===== config.mk =====
export PLATFORM = ihp-sg13g2
export DESIGN_NAME = pipelined_cla_adder
export DESIGN_NICKNAME = d
export VERILOG_FILES = /design/src/rtl/pipelined_cla_adder.sv
export SDC_FILE = /design/constraint.sdc
export NUM_CORES = 1
export LEC_CHECK = 0
export BUFFER_PORTS_ARGS = -buffer_cell sg13g2_buf_4
export CAP_MARGIN = 25
export CORE_MARGIN = 35
export CORE_UTILIZATION = 53
export CTS_BUF_LIST = sg13g2_buf_4 sg13g2_buf_8
export DETAILED_ROUTE_END_ITERATION = 7
export GPL_TIMING_DRIVEN = 0
export PLACE_DENSITY = 0.86
export SYNTH_ARGS = -nofsm -noshare
export SYNTH_HDL_FRONTEND = slang
export SYNTH_SLANG_ARGS = --single-unit

===== constraint.sdc =====
create_clock -name clk -period 1.3 [get_ports clk]
set_input_delay 0.26 -clock clk [delete_from_list [all_inputs] [get_ports clk]]
set_output_delay 0.26 -clock clk [all_outputs]
set_load 0.005 [all_outputs]

===== src/rtl/pipelined_cla_adder.sv =====
// pipelined_cla_adder
//
// Pipelined carry-lookahead adder/subtractor. A WIDTH-bit operation is split
// into SEG-bit lookahead segments; stage k resolves segment k and registers
// its carry for stage k+1, so one segment's lookahead is the only carry path
// per clock. WIDTH must be a multiple of SEG.
//
// Handshake (both ports): a beat transfers on a rising edge only when valid
// and ready are both high. A producer holds valid and data until the
// transfer. The ready chain is combinational from out_ready back to in_ready,
// so a full pipeline accepts a new beat on the same edge the oldest result
// leaves. Operand inputs are sampled only on the input transfer.
//
// Optional feature: define PIPELINED_CLA_OPCOUNT_EN to build a saturating
// counter of completed output transfers on op_count; otherwise op_count is 0.
//
// Ports:
//   clk, rst            clock, synchronous active-high reset
//   in_valid / in_ready operand handshake (in_ready is 0 while rst is high)
//   a, b, cin, sub      operands, carry-in (add only), 0=add 1=subtract
//   out_valid/out_ready result handshake
//   sum, cout, ovf      result, carry out of bit WIDTH-1, signed overflow
//   op_count            completed-operation counter
module pipelined_cla_adder #(
  parameter int WIDTH = 32,
  parameter int SEG   = 8
) (
  input  logic             clk,
  input  logic             rst,
  input  logic             in_valid,
  output logic             in_ready,
  input  logic [WIDTH-1:0] a,
  input  logic [WIDTH-1:0] b,
  input  logic             cin,
  input  logic             sub,
  output logic             out_valid,
  input  logic             out_ready,
  output logic [WIDTH-1:0] sum,
  output logic             cout,
  output logic             ovf,
  output logic [31:0]      op_count
);

  localparam int STAGES = WIDTH / SEG;

  // One SEG-bit lookahead segment: returns {carry_out, sum_bits}.
  function automatic logic [SEG:0] cla_seg(input logic [SEG-1:0] x,
                                           input logic [SEG-1:0] y,
                                           input logic           ci);
    logic [SEG-1:0] g;
    logic [SEG-1:0] p;
    logic [SEG:0]   c;
    g    = x & y;
    p    = x ^ y;
    c    = '0;
    c[0] = ci;
    for (int i = 0; i < SEG; i++) begin
      c[i+1] = g[i] | (p[i] & c[i]);
    end
    return {c[SEG], p ^ c[SEG-1:0]};
  endfunction

  // Subtract is a + ~b + 1, so the operand inversion and forced carry-in
  // happen once at the input and the stages only ever add.
  logic [WIDTH-1:0]  b_eff;
  logic              c_eff;
  logic              accept;
  logic [STAGES-1:0] vld;
  logic [STAGES-1:0] adv;

  assign b_eff = sub ? ~b : b;
  assign c_eff = sub ? 1'b1 : cin;

  // A stage may load when it is empty or its contents move on this edge.
  always_comb begin
    adv = '0;
    adv[STAGES-1] = !vld[STAGES-1] || out_ready;
    for (int k = STAGES - 2; k >= 0; k--) begin
      adv[k] = !vld[k] || adv[k+1];
    end
  end

  assign in_ready = !rst && adv[0];
  assign accept   = in_valid && in_ready;

  genvar k;
  for (k = 0; k < STAGES; k++) begin : stg
    localparam int LO = (k + 1) * SEG;  // sum bits resolved after this stage
    localparam int HI = WIDTH - LO;     // operand bits still to be added

    logic           v_q;
    logic           c_q;
    logic           sa_q;
    logic           sb_q;
    logic [LO-1:0]  s_q;

    logic           src_v;
    logic           src_ci;
    logic           src_sa;
    logic           src_sb;
    logic [SEG-1:0] seg_a;
    logic [SEG-1:0] seg_b;
    logic [SEG:0]   seg_r;
    logic [LO-1:0]  s_nxt;

    if (k == 0) begin : g_src
      assign src_v  = accept;
      assign src_ci = c_eff;
      assign src_sa = a[WIDTH-1];
      assign src_sb = b_eff[WIDTH-1];
      assign seg_a  = a[SEG-1:0];
      assign seg_b  = b_eff[SEG-1:0];
      assign s_nxt  = seg_r[SEG-1:0];
    end else begin : g_src
      assign src_v  = stg[k-1].v_q;
      assign src_ci = stg[k-1].c_q;
      assign src_sa = stg[k-1].sa_q;
      assign src_sb = stg[k-1].sb_q;
      assign seg_a  = stg[k-1].hi.a_q[SEG-1:0];
      assign seg_b  = stg[k-1].hi.b_q[SEG-1:0];
      assign s_nxt  = {seg_r[SEG-1:0], stg[k-1].s_q};
    end

    assign seg_r  = cla_seg(seg_a, seg_b, src_ci);
    assign vld[k] = v_q;

    // Payload only loads with a valid beat, so a stalled or idle stage
    // keeps its last contents.
    always_ff @(posedge clk) begin
      if (rst) begin
        v_q  <= 1'b0;
        c_q  <= 1'b0;
        sa_q <= 1'b0;
        sb_q <= 1'b0;
        s_q  <= '0;
      end else if (adv[k]) begin
        v_q <= src_v;
        if (src_v) begin
          s_q  <= s_nxt;
          c_q  <= seg_r[SEG];
          sa_q <= src_sa;
          sb_q <= src_sb;
        end
      end
    end

    if (HI > 0) begin : hi
      logic [HI-1:0] a_q;
      logic [HI-1:0] b_q;
      logic [HI-1:0] a_nxt;
      logic [HI-1:0] b_nxt;

      if (k == 0) begin : g_hsrc
        assign a_nxt = a[WIDTH-1:SEG];
        assign b_nxt = b_eff[WIDTH-1:SEG];
      end else begin : g_hsrc
        assign a_nxt = stg[k-1].hi.a_q[HI+SEG-1:SEG];
        assign b_nxt = stg[k-1].hi.b_q[HI+SEG-1:SEG];
      end

      always_ff @(posedge clk) begin
        if (rst) begin
          a_q <= '0;
          b_q <= '0;
        end else if (adv[k] && src_v) begin
          a_q <= a_nxt;
          b_q <= b_nxt;
        end
      end
    end
  end

  assign out_valid = vld[STAGES-1];
  assign sum       = stg[STAGES-1].s_q;
  assign cout      = stg[STAGES-1].c_q;
  // Signed overflow: operands of equal sign produced a result of the other sign.
  assign ovf       = (stg[STAGES-1].sa_q == stg[STAGES-1].sb_q) &&
                     (stg[STAGES-1].s_q[WIDTH-1] != stg[STAGES-1].sa_q);

`ifdef PIPELINED_CLA_OPCOUNT_EN
  logic [31:0] cnt_q;

  always_ff @(posedge clk) begin
    if (rst) begin
      cnt_q <= '0;
    end else if (out_valid && out_ready && (cnt_q != 32'hFFFF_FFFF)) begin
      cnt_q <= cnt_q + 32'd1;
    end
  end

  assign op_count = cnt_q;
`else
  assign op_count = '0;
`endif

endmodule

==> impl_metrics.json, run 1 <==
{
  "status": "finished with violations",
  "violations": "fanout limit, setup timing",
  "yosysTopAreaCell": "dfrbpq_1",
  "drc": 0,
  "p_sw_mw": 2.49,
  "pin_count": 138,
  "finalSetupTns_ns": -3.04,
  "timing.final.ws_setup_ns": -0.161,
  "finalCritPeriodShare_pct": 112,
  "maxCapViolCount": 0,
  "nets": 1666,
  "rsz0062_at_grt": "true",
  "globalplace.congestion": 0.520,
  "area_growth_pct": 38.0,
  "crit_slowest_cell": "or2_2",
  "p_int_mw": 11.4,
  "wl_metal3_um": 17500,
  "die_area_um2": 63700,
  "hold_class": "primary input to flip-flop",
  "metal2Wirelength_um": 24500,
  "slowest_delay_ns": 0.19,
  "syn_area_um2": 17600,
  "die_h_um": 252,
  "worst_slew_pin_slew_ns": 0.313,
  "swShare_pct": 17.9,
  "slew_headroom_pct": 87.5,
  "seqPwrFrac_pct": 58.6,
  "clock_path_buffers": 3,
  "first_global_vias": 8657,
  "skew_ns": 0.00860,
  "power.density_nw_per_um2": 573,
  "first_pass_iters": 4,
  "timing.rr.start": "out_valid",
  "max_clock_freq_ghz": 0.684,
  "grt_antenna_before_repair": 0,
  "initial_core_util_pct": 54.5,
  "diodes": 0,
  "fanout_violations": 1,
  "grt.total_usage_pct": 7.94,
  "drv_slew": 0,
  "drt_wl_total_um": 45900,
  "antenna_left": 0,
  "synth_common_cells": "nand2_1, dfrbpq_1, a21oi_1",
  "fin_worst_hold_slack_ns": 0.107,
  "syn_inst": 1120,
  "rrSetupSlack_ns": -0.16,
  "cts_buffers": 49,
  "leakagePower_nw": 713,
  "dp_hpwl_um": 31400,
  "tritoncts": "built",
  "clk_root_buffer_cell": "buf_8",
  "die_w_um": 252,
  "r2r_cells": 11,
  "seq_area_frac_synth_pct": 51.7,
  "grt_max_degree": 17,
  "start_kind": "flip-flop",
  "cts.htree.levels": 5,
  "yosysWarnings": 1,
  "fin_crit_ns": 1.46,
  "worstSetupPathType": "flip-flop to flip-flop",
  "synth_cell_types": 34,
  "hold_viol": 0,
  "r2r_end": "stg[0].hi.b_q[21]",
  "worstHoldStart": "a[8]",
  "ys_top_cells_by_area": "dfrbpq_1, nand2_1, a21oi_1, xnor2_1, o21ai_1",
  "num-fill-cells": 1280,
  "clock_latency_ns": 0.31,
  "vias_per_cell": 5.88,
  "core_area_um2": 32300,
  "tap_cells": 0,
  "grt_pass1_wl_um": 59200,
  "layout-drive-gt1-share_pct": 20.7,
  "cts_sinks": 186,
  "cp.required_ns": 1.46,
  "cp-end-kind": "flip-flop",
  "synth-seq-cells": 186,
  "crit_chain": "nand2b_1, or2_2, nor2_2, a21oi_2, nand2_2, buf_8, buf_16, buf_16, buf_16, nand3_1, o21ai_1",
  "holdPathEnd": "stg[0].hi.a_q[0]",
  "portBuffers": 95,
  "hold_depth": 3,
  "worstPathMaxFanout": 8,
  "rows": 47,
  "critPathMostFrequentCell": "buf_16",
  "vias": 9410,
  "pwr-share-comb_pct": 9.3,
  "synth.top_cell.area_share_pct": 51.7,
  "cts.reportedPaths.clkPinSlew_ns": 0.03,
  "first_iter_violations": 695,
  "ys.flop_type": "dfrbpq_1",
  "syn_area_per_cell_um2": 15.7,
  "metal4WireLength_um": 3830,
  "finalSetupViolCount": 79,
  "overflow": 0,
  "arrival_ns": 1.62,
  "vdd_drop_max_mv": 11.5,
  "wl_per_cell_um": 28.7,
  "synth.most_common_cell": "nand2_1",
  "clkPwrFrac_pct": 32.1
}
cells by family after synthesis:
group,share of synthesized area (%)
XOR/XNOR,6.92
other,0.0824
AND/OR/NAND/NOR,19.3
AO/OA/AOI/OAI,14.9
flip-flops,51.7
buffers and inverters,6.77
multiplexers,0.309
registers in the layout, summed over array words and instances (netlist names), 3 cells and up:
register / flops
stg.c_q: 3
stg.hi.a_q: 45
stg.hi.b_q: 45
stg.s_q: 48
stg.sa_q: 4
stg.sb_q: 4
stg.v_q: 3
sum: 32
timing repair:
action | CTS | global route
setup buffers | 14 | 51
gates resized for setup | 64 | 192
hold buffers | 0 | 0
setup endpoints to repair | 142 | 162
pin swaps | 16 | 86
worst max-delay path: cells and delay by family, from the launching register on:
| kind | cells | cell delay [ns] |
|---|---|---|
| buffers and inverters | 4 | 0.33 |
| flip-flops | 1 | 0.18 |
| AO/OA/AOI/OAI | 2 | 0.19 |
| AND/OR/NAND/NOR | 5 | 0.61 |
power groups by stage:
stage | clock (mW) | sequential [mW] | combinational, mW
2_1_floorplan | 0 | 8.16 | 0.621
3_3_place_gp | 0 | 8.19 | 0.849
3_5_place_dp | 0 | 8.20 | 0.929
4_1_cts | 4.42 | 8.14 | 0.978
5_1_grt | 4.72 | 8.18 | 1.39
6_report | 4.47 | 8.17 | 1.30
per-stage QoR:
step / power (mW) / setup slack, ns / std cells / cell area [um^2] / util [%]
2_1_floorplan: 8.78 / -0.0942 / 1336 / 19200 / -
3_3_place_gp: 9.04 / -0.245 / 1431 / 20600 / 63.6
3_5_place_dp: 9.13 / -0.594 / 1493 / 21000 / 65.0
4_1_cts: 13.5 / -0.0462 / 1556 / 22500 / 69.7
5_1_grt: 14.3 / -0.218 / 1600 / 24300 / 75.2
6_report: 13.9 / -0.161 / 1600 / 24300 / 75.2
layout by cell type (no fill, tap or decap), drive strengths merged:
master	synthesis	final
xor2	10	10
a21o	10	10
nand2	289	289
inv	12	18
nor2b	10	10
buf	121	379
xnor2	74	74
dfrbpq	186	186
mux2	3	3
o21ai	98	98
tiehi	1	186
nor3	4	4
and2	10	10
or4	1	1
and3	6	6
a221oi	8	8
nor2	38	38
nand4	2	2
nand3	52	52
nand2b	4	4
tielo	1	32
a22oi	7	7
nand3b	2	2
a21oi	155	155
or3	4	4
or2	12	12
worst max path at each step:
stage               depth (start not counted)           endpoint  startpoint  slack, ns
finish                                     11  stg[0].hi.b_q[21]   out_valid      -0.16
global route                               11  stg[0].hi.b_q[21]   out_valid      -0.22
CTS                                         5           in_ready   out_valid      -0.05
detailed placement                         12      stg[1].s_q[3]   out_ready      -0.59
global placement                            8      stg[0].s_q[7]        a[0]      -0.25
floorplan                                   8      stg[0].s_q[7]        a[0]      -0.09
cell type report:
cell class / instances / area [um^2] / area share [%]
buffer: 107 / 1390 / 5.71
multi-input combinational: 799 / 7620 / 31.3
tie: 218 / 1580 / 6.51
inverter: 12 / 68.9 / 0.284
clock buffer: 49 / 1160 / 4.75
timing repair buffer: 223 / 3330 / 13.7
sequential: 186 / 9140 / 37.6
clock inverter: 6 / 32.7 / 0.134
per-layer routing:
metal	part of all wire (%)	GRT usage, %	up-vias
Metal1	-	-	4581
Metal2	53	20.3	4315
Metal3	38	11.9	499
Metal4	8.3	0.377	15
Metal5	0.16	0	-
No activity file was read; power rests on OpenSTA's default activity.
==> run 2: changes to the inputs <==
==> constraint.sdc (replaced) <==
create_clock -name clk -period 1.3 [get_ports clk]
set_input_delay 0.26 -clock clk [delete_from_list [all_inputs] [get_ports clk]]
set_output_delay 0.26 -clock clk [all_outputs]
set_load 0.1 [all_outputs]
==> impl_metrics.json, run 2 (synthesized netlist as in run 1, its figures left out) <==
{
  "grt_pass1_wl_um": 60800,
  "leakagePower_nw": 712,
  "cts_buffers": 49,
  "total_power_mw": 14.1,
  "rsz0062_at_grt": "true",
  "timing.rr.start": "out_valid",
  "drc": 0,
  "slew_headroom_pct": 87.2,
  "timing.final.ws_setup_ns": -0.0930,
  "cp.required_ns": 1.48,
  "area_growth_pct": 37.8,
  "drv_slew": 0,
  "cts.htree.levels": 5,
  "finalSetupViolCount": 34,
  "fanout_violations": 1,
  "initial_core_util_pct": 54.5,
  "pwr-share-comb_pct": 10.3,
  "overflow": 0,
  "rows": 47,
  "tap_cells": 0,
  "r2r_end": "stg[0].hi.b_q[19]",
  "nets": 1664,
  "p_int_mw": 11.4,
  "start_kind": "flip-flop",
  "crit_family": "simple AND/OR/NAND/NOR gates",
  "finalCritPeriodShare_pct": 107,
  "dp_hpwl_um": 31200,
  "diodes": 0,
  "fin_worst_hold_slack_ns": 0.110,
  "max_clock_freq_ghz": 0.718,
  "seqPwrFrac_pct": 58.1,
  "wl_metal3_um": 17300,
  "grt_max_degree": 17,
  "slowest_delay_ns": 0.19,
  "r2r_cells": 11,
  "core_area_um2": 32300,
  "wl_per_cell_um": 27.3,
  "skew_ns": 0.00765,
  "hold_class": "primary input to flip-flop",
  "vias": 9144,
  "vias_per_cell": 5.72,
  "layout-drive-gt1-share_pct": 22.0,
  "globalplace.congestion": 0.519,
  "cp-end-kind": "flip-flop",
  "fin_crit_ns": 1.39,
  "worstSetupPathType": "flip-flop to flip-flop",
  "hold_depth": 3,
  "cts.reportedPaths.clkPinSlew_ns": 0.03,
  "clock_path_buffers": 3,
  "swShare_pct": 18.7,
  "portBuffers": 95,
  "clock_latency_ns": 0.31,
  "crit_chain": "nand2b_1, or2_2, nor2_2, a21oi_2, nand2_2, buf_8, buf_16, buf_16, buf_16, nand3_1, o21ai_1",
  "critPathMostFrequentCell": "buf_16",
  "holdPathEnd": "stg[0].hi.a_q[11]",
  "arrival_ns": 1.57,
  "mostFrequentLayoutCell": "nand2_1",
  "layout_common_cells": "nand2_1, tiehi, dfrbpq_1",
  "p_sw_mw": 2.63,
  "largest_reg_flops": 48,
  "die_w_um": 252,
  "hold_viol": 0,
  "clkPwrFrac_pct": 31.6,
  "status": "finished with violations",
  "drt_wl_total_um": 43700,
  "power.density_nw_per_um2": 579,
  "critPathBufInv": 4,
  "worstHoldStart": "a[19]",
  "violations": "fanout limit, setup timing",
  "routed.top_layer": "Metal5",
  "worst_slew_pin_slew_ns": 0.322,
  "rrSetupSlack_ns": -0.09,
  "die_h_um": 252,
  "maxCapViolCount": 0,
  "metal4WireLength_um": 2850,
  "die_area_um2": 63700,
  "first_pass_iters": 5,
  "tritoncts": "built",
  "cts_sinks": 186,
  "first_global_vias": 8650,
  "clk_root_buffer_cell": "buf_8",
  "grt.total_usage_pct": 8.17,
  "first_iter_violations": 605,
  "vdd_drop_max_mv": 8.98,
  "antenna_left": 0,
  "worstPathMaxFanout": 8,
  "regMostFlops": "stg.s_q",
  "top_regs": "stg.s_q: 48 flops, stg.hi.a_q: 45 flops, stg.hi.b_q: 45 flops",
  "pin_count": 138,
  "grt_antenna_before_repair": 0,
  "metal2Wirelength_um": 23500,
  "crit_slowest_cell": "or2_2"
}
==> run 2: worst max path at each step <==
stage / from / to / slack, ns / depth (start not counted)
detailed placement: out_ready / stg[0].hi.b_q[19] / -0.59 / 13
global placement: a[0] / stg[0].s_q[7] / -0.24 / 8
CTS: out_valid / in_ready / -0.08 / 5
finish: out_valid / stg[0].hi.b_q[19] / -0.09 / 11
global route: out_valid / in_ready / -0.17 / 5
floorplan: out_valid / stg[0].hi.a_q[15] / -0.33 / 10
==> run 2: final cells by class <==
| class | count | area [um^2] |
|---|---|---|
| Timing Repair Buffer | 218 | 3210 |
| Sequential cell | 186 | 9140 |
| Multi-Input combinational cell | 799 | 7670 |
| Clock inverter | 6 | 32.7 |
| Tie cell | 218 | 1580 |
| Buffer | 110 | 1410 |
| Clock buffer | 49 | 1160 |
| Inverter | 12 | 68.9 |
| Fill cell | 1293 | 8060 |
==> run 2: layer usage <==
metal	up-vias	track usage, %
Metal1	4577	-
Metal2	4204	21.2
Metal3	361	12.1
Metal4	2	0.311
Metal5	-	0
==> run 2: worst reg2reg max path, stage delays in order (launching register included) <==
cell and delay, ns:
dfrbpq_2 0.18, nand2b_1 0.09, or2_2 0.19, nor2_2 0.12
a21oi_2 0.11, nand2_2 0.10, buf_8 0.11, buf_16 0.08
buf_16 0.07, buf_16 0.07, nand3_1 0.09, o21ai_1 0.07
==> run 2: power groups by stage <==
stage / logic, mW / clock network [mW] / registers (mW)
floorplan: 0.814 / 0 / 8.18
global placement: 1.06 / 0 / 8.19
detailed placement: 1.14 / 0 / 8.20
CTS: 1.23 / 4.40 / 8.14
global route: 1.55 / 4.67 / 8.18
finish: 1.45 / 4.44 / 8.17
==> run 2: what timing repair did <==
action	in CTS	in global routing
setup buffers	23	39
gates cloned	0	0
pin swaps	27	52
gates resized for setup	84	179
setup endpoints to repair	140	172
hold buffers	0	0
==> run 2: through the flow <==
stage,TNS [ns],cells,cell area (um^2),setup WS [ns],utilization [%]
floorplan,-17.91,1336,19300,-0.326,-
global placement,-18.65,1431,20700,-0.236,63.9
detailed placement,-47.54,1493,21100,-0.594,65.3
CTS,-0.0997,1569,23000,-0.0782,71.2
global route,-6.43,1598,24300,-0.167,75.1
finish,-1.12,1598,24300,-0.0930,75.1
==> run 3: changes to the inputs <==
--- a/config.mk
+++ b/config.mk
@@ -5,13 +5,14 @@
 export SDC_FILE = /design/constraint.sdc
 export NUM_CORES = 1
 export LEC_CHECK = 0
+export ABC_AREA = 1
 export BUFFER_PORTS_ARGS = -buffer_cell sg13g2_buf_4
 export CAP_MARGIN = 25
 export CORE_MARGIN = 35
-export CORE_UTILIZATION = 53
-export CTS_BUF_LIST = sg13g2_buf_4 sg13g2_buf_8
+export CORE_UTILIZATION = 52
 export DETAILED_ROUTE_END_ITERATION = 7
 export GPL_TIMING_DRIVEN = 0
+export MAX_ROUTING_LAYER = Metal4
 export PLACE_DENSITY = 0.86
 export SYNTH_ARGS = -nofsm -noshare
 export SYNTH_HDL_FRONTEND = slang
==> impl_metrics.json, run 3 <==
{
  "status": "finished with violations",
  "violations": "fanout limit, setup timing",
  "synthXorXnorAreaFrac_pct": 8.15,
  "r2r_end": "stg[2].s_q[23]",
  "slowest_delay_ns": 0.20,
  "top_regs": "stg.s_q: 48 flops, stg.hi.a_q: 45 flops, stg.hi.b_q: 45 flops",
  "fin_crit_ns": 1.64,
  "hold_viol": 0,
  "seq_area_frac_synth_pct": 56.8,
  "timing.rr.start": "stg[1].hi.a_q[0]",
  "dpl.cell_count": 1340,
  "area_growth_pct": 44.8,
  "synth.top_cell.area_share_pct": 56.8,
  "first_global_vias": 8169,
  "grt.total_usage_pct": 11.9,
  "fanout_violations": 1,
  "initial_core_util_pct": 53.8,
  "diodes": 0,
  "clk_root_buffer_cell": "buf_8",
  "antenna_left": 0,
  "vdd_drop_max_mv": 34.4,
  "cts_buffers": 49,
  "first_pass_iters": 5,
  "fin_cells": 1483,
  "maxCapViolCount": 0,
  "synth_compound_area_share_pct": 19.4,
  "globalplace.congestion": 0.657,
  "finalSetupViolCount": 65,
  "leakagePower_nw": 630,
  "timing.final.ws_setup_ns": -0.337,
  "cp-end-kind": "flip-flop",
  "synth_common_cells": "dfrbpq_1, o21ai_1, a21oi_1",
  "wl_per_cell_um": 29.3,
  "holdBufCountCts": 0,
  "tritoncts": "built",
  "grt_max_degree": 17,
  "worstPathMaxFanout": 2,
  "drv_slew": 0,
  "overflow": 0,
  "largest_reg_flops": 48,
  "die_h_um": 246,
  "syn_inst": 961,
  "tap_cells": 0,
  "rrSetupSlack_ns": -0.34,
  "drc": 0,
  "synth.most_common_cell": "dfrbpq_1",
  "finalCritPeriodShare_pct": 126,
  "layout-drive-gt1-share_pct": 22.9,
  "max_clock_freq_ghz": 0.611,
  "ys_top_cells_by_area": "dfrbpq_1, o21ai_1, a21oi_1, xnor2_1, buf_1",
  "rows": 45,
  "synth_comb_area_leader": "compound AO/OA/AOI/OAI gates",
  "r2r_cells": 17,
  "rsz0062_at_grt": "true",
  "die_area_um2": 60300,
  "worst_slew_pin_slew_ns": 0.286,
  "cp.required_ns": 1.55,
  "yosysWarnings": 1,
  "regMostFlops": "stg.s_q",
  "syn_area_um2": 16000,
  "synth-seq-cells": 186,
  "cts.reportedPaths.clkPinSlew_ns": 0.03,
  "crit_slowest_cell": "dfrbpq_2",
  "core_area_um2": 29800,
  "ys.flop_type": "dfrbpq_1",
  "vias_per_cell": 5.69,
  "startpoint": "stg[1].hi.a_q[0]",
  "die_w_um": 246,
  "layout_common_cells": "tiehi, dfrbpq_1, o21ai_1",
  "nets": 1546,
  "synth_cell_types": 24,
  "grt_pass1_wl_um": 60000,
  "crit_chain": "xnor2_1, o21ai_1, nand2_1, o21ai_1, nand2_1, nand2_2, nand2_2, nand2_2, nand2_2, nand2_2, nand2_2, nand2_2, nand2_2, nand2_2, nor2_2, nand2b_1, a21oi_1",
  "pin_count": 138,
  "cts_sinks": 186,
  "mostFrequentLayoutCell": "tiehi",
  "hold_class": "primary input to flip-flop",
  "worstSetupPathType": "flip-flop to flip-flop",
  "portBuffers": 103,
  "clock_latency_ns": 0.38,
  "skew_ns": 0.00814,
  "finish.utilization_pct": 77.9,
  "first_iter_violations": 630,
  "arrival_ns": 1.88,
  "clock_path_buffers": 3,
  "critPathMostFrequentCell": "nand2_2",
  "muxShareOfSynthArea_pct": 0,
  "syn_area_per_cell_um2": 16.7,
  "drt_wl_total_um": 43500,
  "worstSetupEndpoint": "stg[2].s_q[23]",
  "vias": 8445,
  "power.density_nw_per_um2": 661,
  "grt_antenna_before_repair": 0,
  "start_kind": "flip-flop",
  "yosys.area_share.simple_pct": 7.31,
  "yosysTopAreaCell": "dfrbpq_1",
  "slew_headroom_pct": 88.6,
  "dp_hpwl_um": 29300,
  "cts.htree.levels": 5
}
[run 3: power by group]
group          total, mW  switching [mW]  internal, mW
Sequential          8.25           0.142          8.11
Clock               5.50            1.81          3.69
Combinational       1.59           0.983         0.612
[run 3: worst min-delay path by stage]
stage / depth (start not counted) / end / start / slack (ns)
after CTS: 3 / stg[0].hi.a_q[4] / a[12] / 0.04
after detailed placement: 2 / stg[1].hi.b_q[2] / stg[0].hi.b_q[10] / 0.28
after global routing: 2 / out_valid / rst / 0.04
after global placement: 2 / stg[0].sa_q / stg[0].sa_q / 0.28
final: 3 / stg[0].hi.a_q[20] / a[28] / 0.06
after floorplan: 2 / stg[1].hi.b_q[2] / stg[0].hi.b_q[10] / 0.27
[run 3: final cells by class]
class | count | area [um^2]
Sequential cell | 186 | 9130
Fill cell | 1089 | 6590
Multi-Input combinational cell | 571 | 5910
Timing Repair Buffer | 250 | 3310
Tie cell | 218 | 1580
Clock buffer | 52 | 1530
Buffer | 92 | 1120
Inverter | 108 | 613
Clock inverter | 6 | 32.7
[run 3: metrics by stage]
stage / instance area, um^2 / power (mW) / hold slack [ns] / TNS (ns) / setup slack, ns
detailed placement: 19800 / 9.54 / 0.280 / -67.83 / -0.640
global route: 23200 / 15.7 / 0.0430 / -12.69 / -0.452
CTS: 22500 / 15.1 / 0.0397 / -1.45 / -0.118
global placement: 19400 / 9.45 / 0.279 / -23.05 / -0.279
floorplan: 17900 / 9.14 / 0.266 / -12.49 / -0.222
finish: 23200 / 15.3 / 0.0649 / -6.02 / -0.337
[run 3: cell families after synthesis]
group	after synthesis
xor+xnor	90
buf+inv	202
simple gates	139
flops	186
compound gates	342
other cells	2
[run 3: layer usage]
metal | track usage [%] | vias to the layer above | part of all wire [%] | routed length (um)
Metal2 | 22.4 | 3839 | 53 | 22800
Metal5 | - | - | 0 | 0
Metal3 | 12.6 | 503 | 39 | 16900
Metal4 | 0.442 | 0 | 8.6 | 3740
Metal1 | - | 4103 | - | -
[run 3: what timing repair did]
item                                   CTS  global route
setup buffers                           82            33
resized for setup                       87           102
endpoints found under the hold margin    0             0
pin swaps                               19            25
setup endpoints to repair              141           163
cloned                                   0             0
[run 3: worst max-delay path: cells and delay by family, from the launching register on]
kind	cells	cell delay [ns]
DFF	1	0.20
and+or+nand+nor	13	0.83
xor gates and xnor gates	1	0.14
AOI/OAI and AO/OA	3	0.34
